`src/rtl/econet_hdlc_rx.sv`:
```
// Econet (HDLC) bit-level receive deframer.
//
// Samples the serial line and hunts for an opening flag. Inside a frame it removes stuffed
// zeros and detects aborts. It assembles LSB-first octets and runs a reflected CRC-16 (X.25)
// over the frame. Octet and frame events go out as single-cycle strobes to the buffered
// receive stage. Everything runs on the rising edge of econet_clk.
//
// Ports
//   econet_clk      in   line clock
//   valid_rst       in   asynchronous active-high reset
//   rx              in   serial line data
//   inhibit         in   high = ignore the line (own transmission in progress)
//   rx_byte         out  last assembled octet, held until the next rx_byte_ready
//   rx_fcs          out  CRC register at frame close (16'hF0B8 = good), 0 on a bad end
//   rx_byte_ready   out  1-cycle strobe, rx_byte valid
//   rx_frame_start  out  1-cycle strobe ahead of the first rx_byte_ready of a frame
//   rx_frame_end    out  1-cycle strobe, frame closed or aborted
//   receiving       out  high from the rx_frame_start cycle through the rx_frame_end cycle
module econet_hdlc_rx #(
  parameter int unsigned MAX_BYTES = 2048,
  parameter logic [15:0] CRC_INIT  = 16'hFFFF,
  parameter logic [15:0] CRC_POLY  = 16'h8408
) (
  input  logic        econet_clk,
  input  logic        valid_rst,
  input  logic        rx,
  input  logic        inhibit,
  output logic [7:0]  rx_byte,
  output logic [15:0] rx_fcs,
  output logic        rx_byte_ready,
  output logic        rx_frame_start,
  output logic        rx_frame_end,
  output logic        receiving
);

  localparam int unsigned    CntW      = $clog2(MAX_BYTES + 2);
  localparam logic [CntW-1:0] ByteLimit = CntW'(MAX_BYTES + 1);

  typedef enum logic [0:0] {StHunt, StData} state_e;

  state_e          state_q, state_d;
  logic [7:0]      hist_q, hist_d;
  logic [2:0]      ones_q, ones_d;
  logic [2:0]      bitcnt_q, bitcnt_d;
  logic [CntW-1:0] bytecnt_q, bytecnt_d;
  logic [15:0]     crc_q, crc_d;
  logic [15:0]     snap_q, snap_d;
  logic [7:0]      shreg_q, shreg_d;
  logic            started_q, started_d;
  logic [7:0]      byte_hold_q, byte_hold_d;
  logic            byte_pend_q, byte_pend_d;
  logic            end_pend_q, end_pend_d;
  logic [15:0]     fcs_pend_q, fcs_pend_d;
  logic            frame_start_q, frame_start_d;
  logic [7:0]      rx_byte_q, rx_byte_d;
  logic [15:0]     rx_fcs_q, rx_fcs_d;
  logic            byte_ready_q, byte_ready_d;
  logic            frame_end_q, frame_end_d;
  logic            receiving_q, receiving_d;

  logic [2:0]  ones_nxt;
  logic [15:0] crc_bit;
  logic [CntW-1:0] bytecnt_inc;
  logic        abort;

  assign ones_nxt    = rx ? ((ones_q == 3'd7) ? 3'd7 : ones_q + 3'd1) : 3'd0;
  assign crc_bit     = {1'b0, crc_q[15:1]} ^ ((crc_q[0] ^ rx) ? CRC_POLY : 16'h0000);
  assign bytecnt_inc = bytecnt_q + CntW'(1);

  always_comb begin
    state_d       = state_q;
    hist_d        = hist_q;
    ones_d        = ones_nxt;
    bitcnt_d      = bitcnt_q;
    bytecnt_d     = bytecnt_q;
    crc_d         = crc_q;
    snap_d        = snap_q;
    shreg_d       = shreg_q;
    started_d     = started_q;
    byte_hold_d   = byte_hold_q;
    byte_pend_d   = 1'b0;
    end_pend_d    = 1'b0;
    fcs_pend_d    = fcs_pend_q;
    frame_start_d = 1'b0;
    abort         = 1'b0;

    if (inhibit) begin
      abort  = 1'b1;
      ones_d = 3'd0;
    end else begin
      case (state_q)
        StHunt: begin
          hist_d = {hist_q[6:0], rx};
          if ({hist_q[6:0], rx} == 8'h7E) begin
            state_d   = StData;
            crc_d     = CRC_INIT;
            bitcnt_d  = 3'd0;
            bytecnt_d = '0;
            started_d = 1'b0;
          end
        end
        StData: begin
          if (ones_q == 3'd5 && !rx) begin
            // Stuffed zero: dropped without touching the octet or CRC.
          end else if (ones_q >= 3'd6) begin
            if (rx) begin
              abort = 1'b1;
            end else begin
              // Flag. A clean close leaves exactly the flag's 0 + five 1s in the octet.
              if (started_q) begin
                end_pend_d = 1'b1;
                fcs_pend_d = (bitcnt_q == 3'd6 && bytecnt_q != '0) ? snap_q : 16'h0000;
              end
              started_d = 1'b0;
              crc_d     = CRC_INIT;
              bitcnt_d  = 3'd0;
              bytecnt_d = '0;
            end
          end else if (ones_q == 3'd5) begin
            // Sixth one: not data; the next bit decides between flag and abort.
          end else begin
            shreg_d  = {rx, shreg_q[7:1]};
            crc_d    = crc_bit;
            bitcnt_d = bitcnt_q + 3'd1;
            if (bitcnt_q == 3'd7) begin
              snap_d    = crc_bit;
              bytecnt_d = bytecnt_inc;
              if (bytecnt_inc == ByteLimit) begin
                // Oversize frame: the excess octet is not delivered.
                abort = 1'b1;
              end else begin
                byte_hold_d = {rx, shreg_q[7:1]};
                byte_pend_d = 1'b1;
                if (!started_q) begin
                  frame_start_d = 1'b1;
                  started_d     = 1'b1;
                end
              end
            end
          end
        end
        default: state_d = StHunt;
      endcase
    end

    if (abort) begin
      state_d   = StHunt;
      hist_d    = 8'h00;
      started_d = 1'b0;
      if (started_q) begin
        end_pend_d = 1'b1;
        fcs_pend_d = 16'h0000;
      end
    end

    // Output stage: bytes and frame ends are presented one cycle after they are decided.
    byte_ready_d = byte_pend_q;
    rx_byte_d    = byte_pend_q ? byte_hold_q : rx_byte_q;
    frame_end_d  = end_pend_q;
    rx_fcs_d     = end_pend_q ? fcs_pend_q : rx_fcs_q;

    if (frame_start_d) begin
      receiving_d = 1'b1;
    end else if (frame_end_q) begin
      receiving_d = 1'b0;
    end else begin
      receiving_d = receiving_q;
    end
  end

  always_ff @(posedge econet_clk or posedge valid_rst) begin
    if (valid_rst) begin
      state_q       <= StHunt;
      hist_q        <= 8'h00;
      ones_q        <= 3'd0;
      bitcnt_q      <= 3'd0;
      bytecnt_q     <= '0;
      crc_q         <= CRC_INIT;
      snap_q        <= 16'h0000;
      shreg_q       <= 8'h00;
      started_q     <= 1'b0;
      byte_hold_q   <= 8'h00;
      byte_pend_q   <= 1'b0;
      end_pend_q    <= 1'b0;
      fcs_pend_q    <= 16'h0000;
      frame_start_q <= 1'b0;
      rx_byte_q     <= 8'h00;
      rx_fcs_q      <= 16'h0000;
      byte_ready_q  <= 1'b0;
      frame_end_q   <= 1'b0;
      receiving_q   <= 1'b0;
    end else begin
      state_q       <= state_d;
      hist_q        <= hist_d;
      ones_q        <= ones_d;
      bitcnt_q      <= bitcnt_d;
      bytecnt_q     <= bytecnt_d;
      crc_q         <= crc_d;
      snap_q        <= snap_d;
      shreg_q       <= shreg_d;
      started_q     <= started_d;
      byte_hold_q   <= byte_hold_d;
      byte_pend_q   <= byte_pend_d;
      end_pend_q    <= end_pend_d;
      fcs_pend_q    <= fcs_pend_d;
      frame_start_q <= frame_start_d;
      rx_byte_q     <= rx_byte_d;
      rx_fcs_q      <= rx_fcs_d;
      byte_ready_q  <= byte_ready_d;
      frame_end_q   <= frame_end_d;
      receiving_q   <= receiving_d;
    end
  end

  assign rx_byte        = rx_byte_q;
  assign rx_fcs         = rx_fcs_q;
  assign rx_byte_ready  = byte_ready_q;
  assign rx_frame_start = frame_start_q;
  assign rx_frame_end   = frame_end_q;
  assign receiving      = receiving_q;

endmodule

```
`config.mk`:
```
export PLATFORM = asap7
export DESIGN_NAME = econet_hdlc_rx
export DESIGN_NICKNAME = d
export VERILOG_FILES = /design/src/rtl/econet_hdlc_rx.sv
export SDC_FILE = /design/constraint.sdc
export NUM_CORES = 1
export LEC_CHECK = 0
export ABC_AREA = 1
export BUFFER_PORTS_ARGS = -buffer_cell BUFx2_ASAP7_75t_R
export CORE_MARGIN = 2.5
export CORE_UTILIZATION = 61
export CORNER = TC
export DETAILED_ROUTE_END_ITERATION = 16
export GPL_ROUTABILITY_DRIVEN = 0
export PLACE_DENSITY = 0.83
export SETUP_SLACK_MARGIN = 20.0
export SLEW_MARGIN = 20
export SYNTH_ARGS = -nofsm -noshare
export SYNTH_HDL_FRONTEND = slang
export SYNTH_SLANG_ARGS = --single-unit
export TNS_END_PERCENT = 10
```
`constraint.sdc`:
```
# times in ps, capacitances in fF
create_clock -name econet_clk -period 760 [get_ports econet_clk]
set_input_delay 114 -clock econet_clk [delete_from_list [all_inputs] [get_ports econet_clk]]
set_output_delay 114 -clock econet_clk [all_outputs]
set_load 2 [all_outputs]
```
==> impl_metrics.json, run 1 <==
{
  "netlist_area_um2": 80.4,
  "ctsRootBufferMaster": "BUFx4",
  "drc": 0,
  "area_growth_pct": 16.9,
  "clock_skew_ps": 7.49,
  "drt_iter0_markers": 123,
  "wirelength_mm": 1.28,
  "ys.warnings.count": 1,
  "swShare": 0.256,
  "crit_fanout": 18,
  "grt_max_degree": 77,
  "wl_m3_um": 618,
  "cts-resized-gates": 0,
  "syn_avg_cell_area_um2": 0.160,
  "synth-seq-cells": 120,
  "grt_setup_unrepaired": "false",
  "grt_pass1_wl_mm": 2.16,
  "crit_path_end_kind": "flop",
  "hp-class": "flop to flop",
  "final_core_util": 0.745,
  "nets": 656,
  "finalCritPeriodShare": 0.529,
  "netlist_instances": 504,
  "pwr-share-clk": 0.574,
  "worst_pin_slew_ps": 229,
  "clockBufferDepth": 2,
  "cts.htree.levels": 4,
  "switchingPower_mw": 0.0929,
  "hold_viol_final": 0,
  "min_period_ps": 402,
  "hpwl_um": 905,
  "max_freq_mhz": 2490,
  "core_um2": 126,
  "layout-drive-gt1-share": 0.161,
  "status": "completed",
  "relSlewSlack": 0.284,
  "rows": 41,
  "setup_viol": 0,
  "top_layer": "M5",
  "place_area_um2": 88.6,
  "initial_core_util": 0.637,
  "grt-ovfl-total": 0,
  "portBuffers": 31,
  "max-cap-violations": 0,
  "vias": 4917,
  "p_seq_frac": 0.382,
  "ctsHoldBuffers": 0,
  "synth-seq-area-share": 0.566,
  "synthDistinctLibCells": 34,
  "die_h_um": 16.5,
  "cts_tree": "done",
  "critPathRequiredTime_ps": 822,
  "diodes": 0,
  "wl_m2_um": 504,
  "viasPerCell": 6.58,
  "peakVddDrop_mv": 1.48,
  "wire_per_inst_um": 1.71,
  "worst-setup-path-type": "flop to flop",
  "path_clk_slew_ps": 14,
  "start_kind": "flop",
  "dieArea_um2": 272,
  "total_power_mw": 0.364,
  "grt_pass1_vias": 4459,
  "cts_sinks": 120,
  "slew_viol_final": 0,
  "fin_setup_tns_ps": 0,
  "m4_length_um": 131,
  "cts_buffers": 17,
  "grt_usage": 0.0610,
  "drt_pass1_iterations": 3,
  "p_leak_nw": 67.4,
  "cp_data_arrival_time_ps": 464,
  "p_int_mw": 0.271,
  "final_area_um2": 94.0,
  "clk_latency_ps": 85,
  "power.share.combinational": 0.045,
  "power_density_nw_per_um2": 3870,
  "ant_nets": 0,
  "postCtsSetupRepairBufs": 0,
  "pin_count": 32,
  "die_w_um": 16.5
}
power by group through the flow:
stage | Sequential [mW] | Clock (mW) | Combinational [mW]
final | 0.139 | 0.209 | 0.0162
after global routing | 0.139 | 0.218 | 0.0176
after detailed placement | 0.142 | 0 | 0.0161
after floorplan | 0.142 | 0 | 0.0129
after CTS | 0.139 | 0.211 | 0.0161
after global placement | 0.142 | 0 | 0.0158
stage by stage:
stage | hold slack, ps | cells | setup WS (ps)
4_1_cts | 57.6 | 747 | 365
3_3_place_gp | 56.0 | 713 | 324
6_report | 57.3 | 747 | 358
5_1_grt | 57.2 | 747 | 345
3_5_place_dp | 57.7 | 715 | 315
2_1_floorplan | 54.4 | 623 | 163
cells by family (layout without fill, tap and decap cells):
| family | Yosys count | in the layout | synth area share |
|---|---|---|---|
| and+or+nand+nor | 140 | 140 | 0.169 |
| buffers and inverters | 96 | 138 | 0.0649 |
| DFF | 120 | 120 | 0.566 |
| xor gates and xnor gates | 4 | 4 | 0.00798 |
| other | 1 | 120 | 0.000544 |
| AOI/OAI and AO/OA | 143 | 143 | 0.192 |
state kept, by name, indices dropped and copies added, names as in the netlist, 8 cells and up:
register     cells
crc_q           16
fcs_pend_q      16
rx_fcs          16
snap_q          16
bytecnt_q       12
byte_hold_q      8
rx_byte          8
area by class of cell:
type | instances | area (um^2)
sequential | 120 | 45.5
fill | 586 | 32.1
multi-input combinational | 287 | 29.7
tie | 120 | 5.25
clock buffer | 24 | 4.68
inverter | 72 | 3.21
timing repair buffer | 34 | 2.64
tap | 82 | 2.39
clock inverter | 8 | 0.685
synth_stat cells:
cell / n / area [um^2]
OR3x1: 9 / 0.787
BUFx12f: 1 / 0.262
AND3x1: 17 / 1.49
AOI21x1: 7 / 0.816
TIEHIx1: 1 / 0.0437
AND5x1: 1 / 0.117
OA21x2: 6 / 0.612
XNOR2x2: 2 / 0.321
NAND3x1: 1 / 0.160
AO32x1: 5 / 0.583
OAI21x1: 42 / 4.90
AOI211x1: 1 / 0.175
OAI22x1: 1 / 0.146
DFFASRHQNx1: 120 / 45.5
AOI22x1: 16 / 2.33
AND2x2: 11 / 0.962
XOR2x2: 2 / 0.321
BUFx4: 1 / 0.102
AND2x4: 2 / 0.292
OR4x1: 16 / 1.63
NAND2x1: 13 / 1.14
BUFx2: 19 / 1.39
NOR2x1: 55 / 4.81
BUFx4f: 1 / 0.117
NOR3x1: 3 / 0.481
BUFx3: 2 / 0.175
OA211x2: 2 / 0.233
NOR2x2: 7 / 1.02
AO31x2: 1 / 0.233
OR2x2: 1 / 0.0875
INVx1: 70 / 3.06
INVx2: 2 / 0.117
AO21x1: 62 / 5.42
NAND2x2: 4 / 0.583
per-layer routing:
layer,global-route usage,vias to the layer above
M2,0.150,2732
M3,0.113,313
M4,0.0188,31
M6,0,0
M1,-,1841
M7,0,-
M5,0.0188,0
path summary, 6_finish.rpt:
path	from	to	slack, ps	cells after the start
max in group asynchronous	valid_rst	hist_q[5]	526	3
hold / removal	fcs_pend_q[0]	fcs_pend_q[0]	57	1
setup reg to reg	state_q	bytecnt_q[4]	358	8
min in group asynchronous	valid_rst	snap_q[0]	58	2
setup / recovery	state_q	bytecnt_q[4]	358	8
hold reg to reg	fcs_pend_q[0]	fcs_pend_q[0]	57	1
layout by cell type, fill, tap and decap left out, types with 2 or more instances in the layout:
cell type      n
INVx4          3
BUFx10        19
AND3x1        17
AND2x2        11
AO21x1        62
OAI21x1       42
DFFASRHQNx1  120
OA21x2         6
NOR3x1         3
XOR2x2         2
AOI21x1        7
NOR2x1        55
TIEHIx1      120
INVx1         69
XNOR2x2        2
AND2x4         2
NAND2x1       13
NOR2x2         7
BUFx8          4
OR4x1         16
INVx2          2
BUFx2         31
INVx5          2
OA211x2        2
NAND2x2        4
BUFx6f         2
OR3x1          9
INVx3          4
AOI22x1       16
AO32x1         5
worst max-delay path: stages, from the launching register on:
cell         delay [ps]
DFFASRHQNx1          69
INVx1                45
OA211x2              64
NOR2x1               25
INVx2                47
NOR2x1               37
AND3x1               46
OR2x2                27
AND2x2               19
(Power assumes the default switching activity.)
==> inputs of run 2 (changes only) <==
clock period = 393 ps   (was 760 ps; I/O delays follow)
==> impl_metrics.json, run 2 (synthesis results as in run 1) <==
{
  "status": "completed",
  "clk_latency_ps": 82,
  "p_int_mw": 0.526,
  "clockBufferDepth": 2,
  "peakVddDrop_mv": 2.69,
  "finalCritPeriodShare": 0.900,
  "cts_buffers": 17,
  "final_core_util": 0.750,
  "clock_skew_ps": 4.56,
  "place_area_um2": 89.2,
  "portBuffers": 31,
  "layout-drive-gt1-share": 0.171,
  "relSlewSlack": 0.473,
  "critPathRequiredTime_ps": 453,
  "multi_input_area_um2": 29.7,
  "grt-ovfl-total": 0,
  "power.share.combinational": 0.046,
  "ctsHoldBuffers": 0,
  "cp_cell_sequence": "NOR2x2 > AND2x4 > NAND2x2 > NOR2x1 > NOR2x2 > NOR2x2 > NAND2x2 > OAI21x1 > AOI21x1 > OAI21x1 > BUFx3 > OAI21x1",
  "cp_num_buf_inv": 1,
  "cts_sinks": 120,
  "crit_path_end_kind": "flop",
  "pin_count": 32,
  "max_freq_mhz": 2830,
  "p_leak_nw": 68.6,
  "initial_core_util": 0.637,
  "pwr-share-clk": 0.569,
  "worst-path-stages": 12,
  "grt_setup_unrepaired": "false",
  "drt_pass1_iterations": 4,
  "grt_pass1_vias": 4403,
  "regArea_um2": 45.5,
  "path_clk_slew_ps": 14,
  "grt_pass1_wl_mm": 2.17,
  "area_growth_pct": 17.7,
  "grt_max_degree": 48,
  "die_w_um": 16.5,
  "ant_nets": 0,
  "grt_usage": 0.0611,
  "vias": 4928,
  "slew_viol_final": 0,
  "max-cap-violations": 0,
  "fillCellCount": 575,
  "hp-class": "input port to async pin",
  "setup_viol": 0,
  "power_density_nw_per_um2": 7370,
  "drt_iter0_markers": 131,
  "critPathTopFamily": "simple AND/OR/NAND/NOR gates",
  "dieArea_um2": 272,
  "wire_per_inst_um": 1.71,
  "hold_viol_final": 0,
  "cts_tree": "done",
  "crit_fanout": 17,
  "wirelength_mm": 1.29,
  "nets": 665,
  "core_um2": 126,
  "most-common-layout-cells": "DFFASRHQNx1, TIEHIx1, INVx1",
  "diodes": 0,
  "max_stage_delay_ps": 73,
  "swShare": 0.245,
  "drc": 0,
  "cts.htree.levels": 4,
  "fin_setup_tns_ps": 0,
  "worst_pin_slew_ps": 169,
  "viasPerCell": 6.53,
  "die_h_um": 16.5,
  "final_area_um2": 94.6,
  "p_seq_frac": 0.385,
  "r2r_cells": 12,
  "start_kind": "flop",
  "hpwl_um": 935,
  "switchingPower_mw": 0.171,
  "crit_path_top_delay_cell": "DFFASRHQNx1",
  "hold_ws_ps": 7.73,
  "ctsRootBufferMaster": "BUFx4",
  "worst-setup-path-type": "flop to flop",
  "rows": 41,
  "cp_data_arrival_time_ps": 414,
  "min_period_ps": 354
}
[run 2: cell types whose count changed in the layout (fill, tap and decap cells not counted), sizes merged]
cell / delta
BUF: +11
INV: -3
[run 2: path summary, 6_finish.rpt]
check	start	to	slack [ps]
setup / recovery	bytecnt_q[1]	fcs_pend_q[9]	39
hold / removal	valid_rst	rx_fcs[4]	8
setup reg to reg	bytecnt_q[1]	fcs_pend_q[9]	39
min in group econet_clk	rx	byte_hold_q[7]	17
hold reg to reg	fcs_pend_q[14]	fcs_pend_q[14]	57
max in group asynchronous	valid_rst	bytecnt_q[4]	259
[run 2: power groups by stage]
stage	registers, mW	logic (mW)	clock network (mW)
5_1_grt	0.268	0.0348	0.412
6_report	0.268	0.0321	0.397
3_5_place_dp	0.274	0.0316	0
4_1_cts	0.268	0.0317	0.399
2_1_floorplan	0.274	0.0249	0
3_3_place_gp	0.274	0.0312	0
[run 2: timing repair]
item                       in CTS  in global routing
resized for setup               0                  0
setup endpoints to repair       0                 16
setup buffers                   0                  2
[run 2: layer usage]
layer | vias to the layer above | wire [um] | global-route usage
M1 | 1858 | - | -
M2 | 2738 | 517 | 0.151
M3 | 297 | 626 | 0.112
M4 | 35 | 121 | 0.0184
M5 | 0 | 27 | 0.0194
M6 | 0 | 0 | 0
M7 | - | 0 | 0
[run 2: area by class of cell]
cell class | instances | share of cell area
clock buffers | 26 | 0.0515
clock inverters | 5 | 0.00416
inverters | 72 | 0.0339
multi-input cells | 287 | 0.313
flip-flops and latches | 120 | 0.481
well taps | 82 | 0.0253
tie cells | 120 | 0.0555
repair buffers | 43 | 0.0356
[run 2: worst register-to-register path: stages (launching register included)]
cell         delay (ps)
DFFASRHQNx1          73
NOR2x2               30
AND2x4               28
NAND2x2              16
NOR2x1               20
NOR2x2               18
NOR2x2               13
NAND2x2              17
OAI21x1              16
AOI21x1              24
OAI21x1              14
BUFx3                41
OAI21x1              24
[run 2: through the flow]
step           total power, mW  worst slack, ps  cells
2_1_floorplan            0.299             37.1    623
3_3_place_gp             0.305             37.4    722
3_5_place_dp             0.306             27.9    722
4_1_cts                  0.699             30.2    753
5_1_grt                  0.715             25.9    755
6_report                 0.697             39.1    755
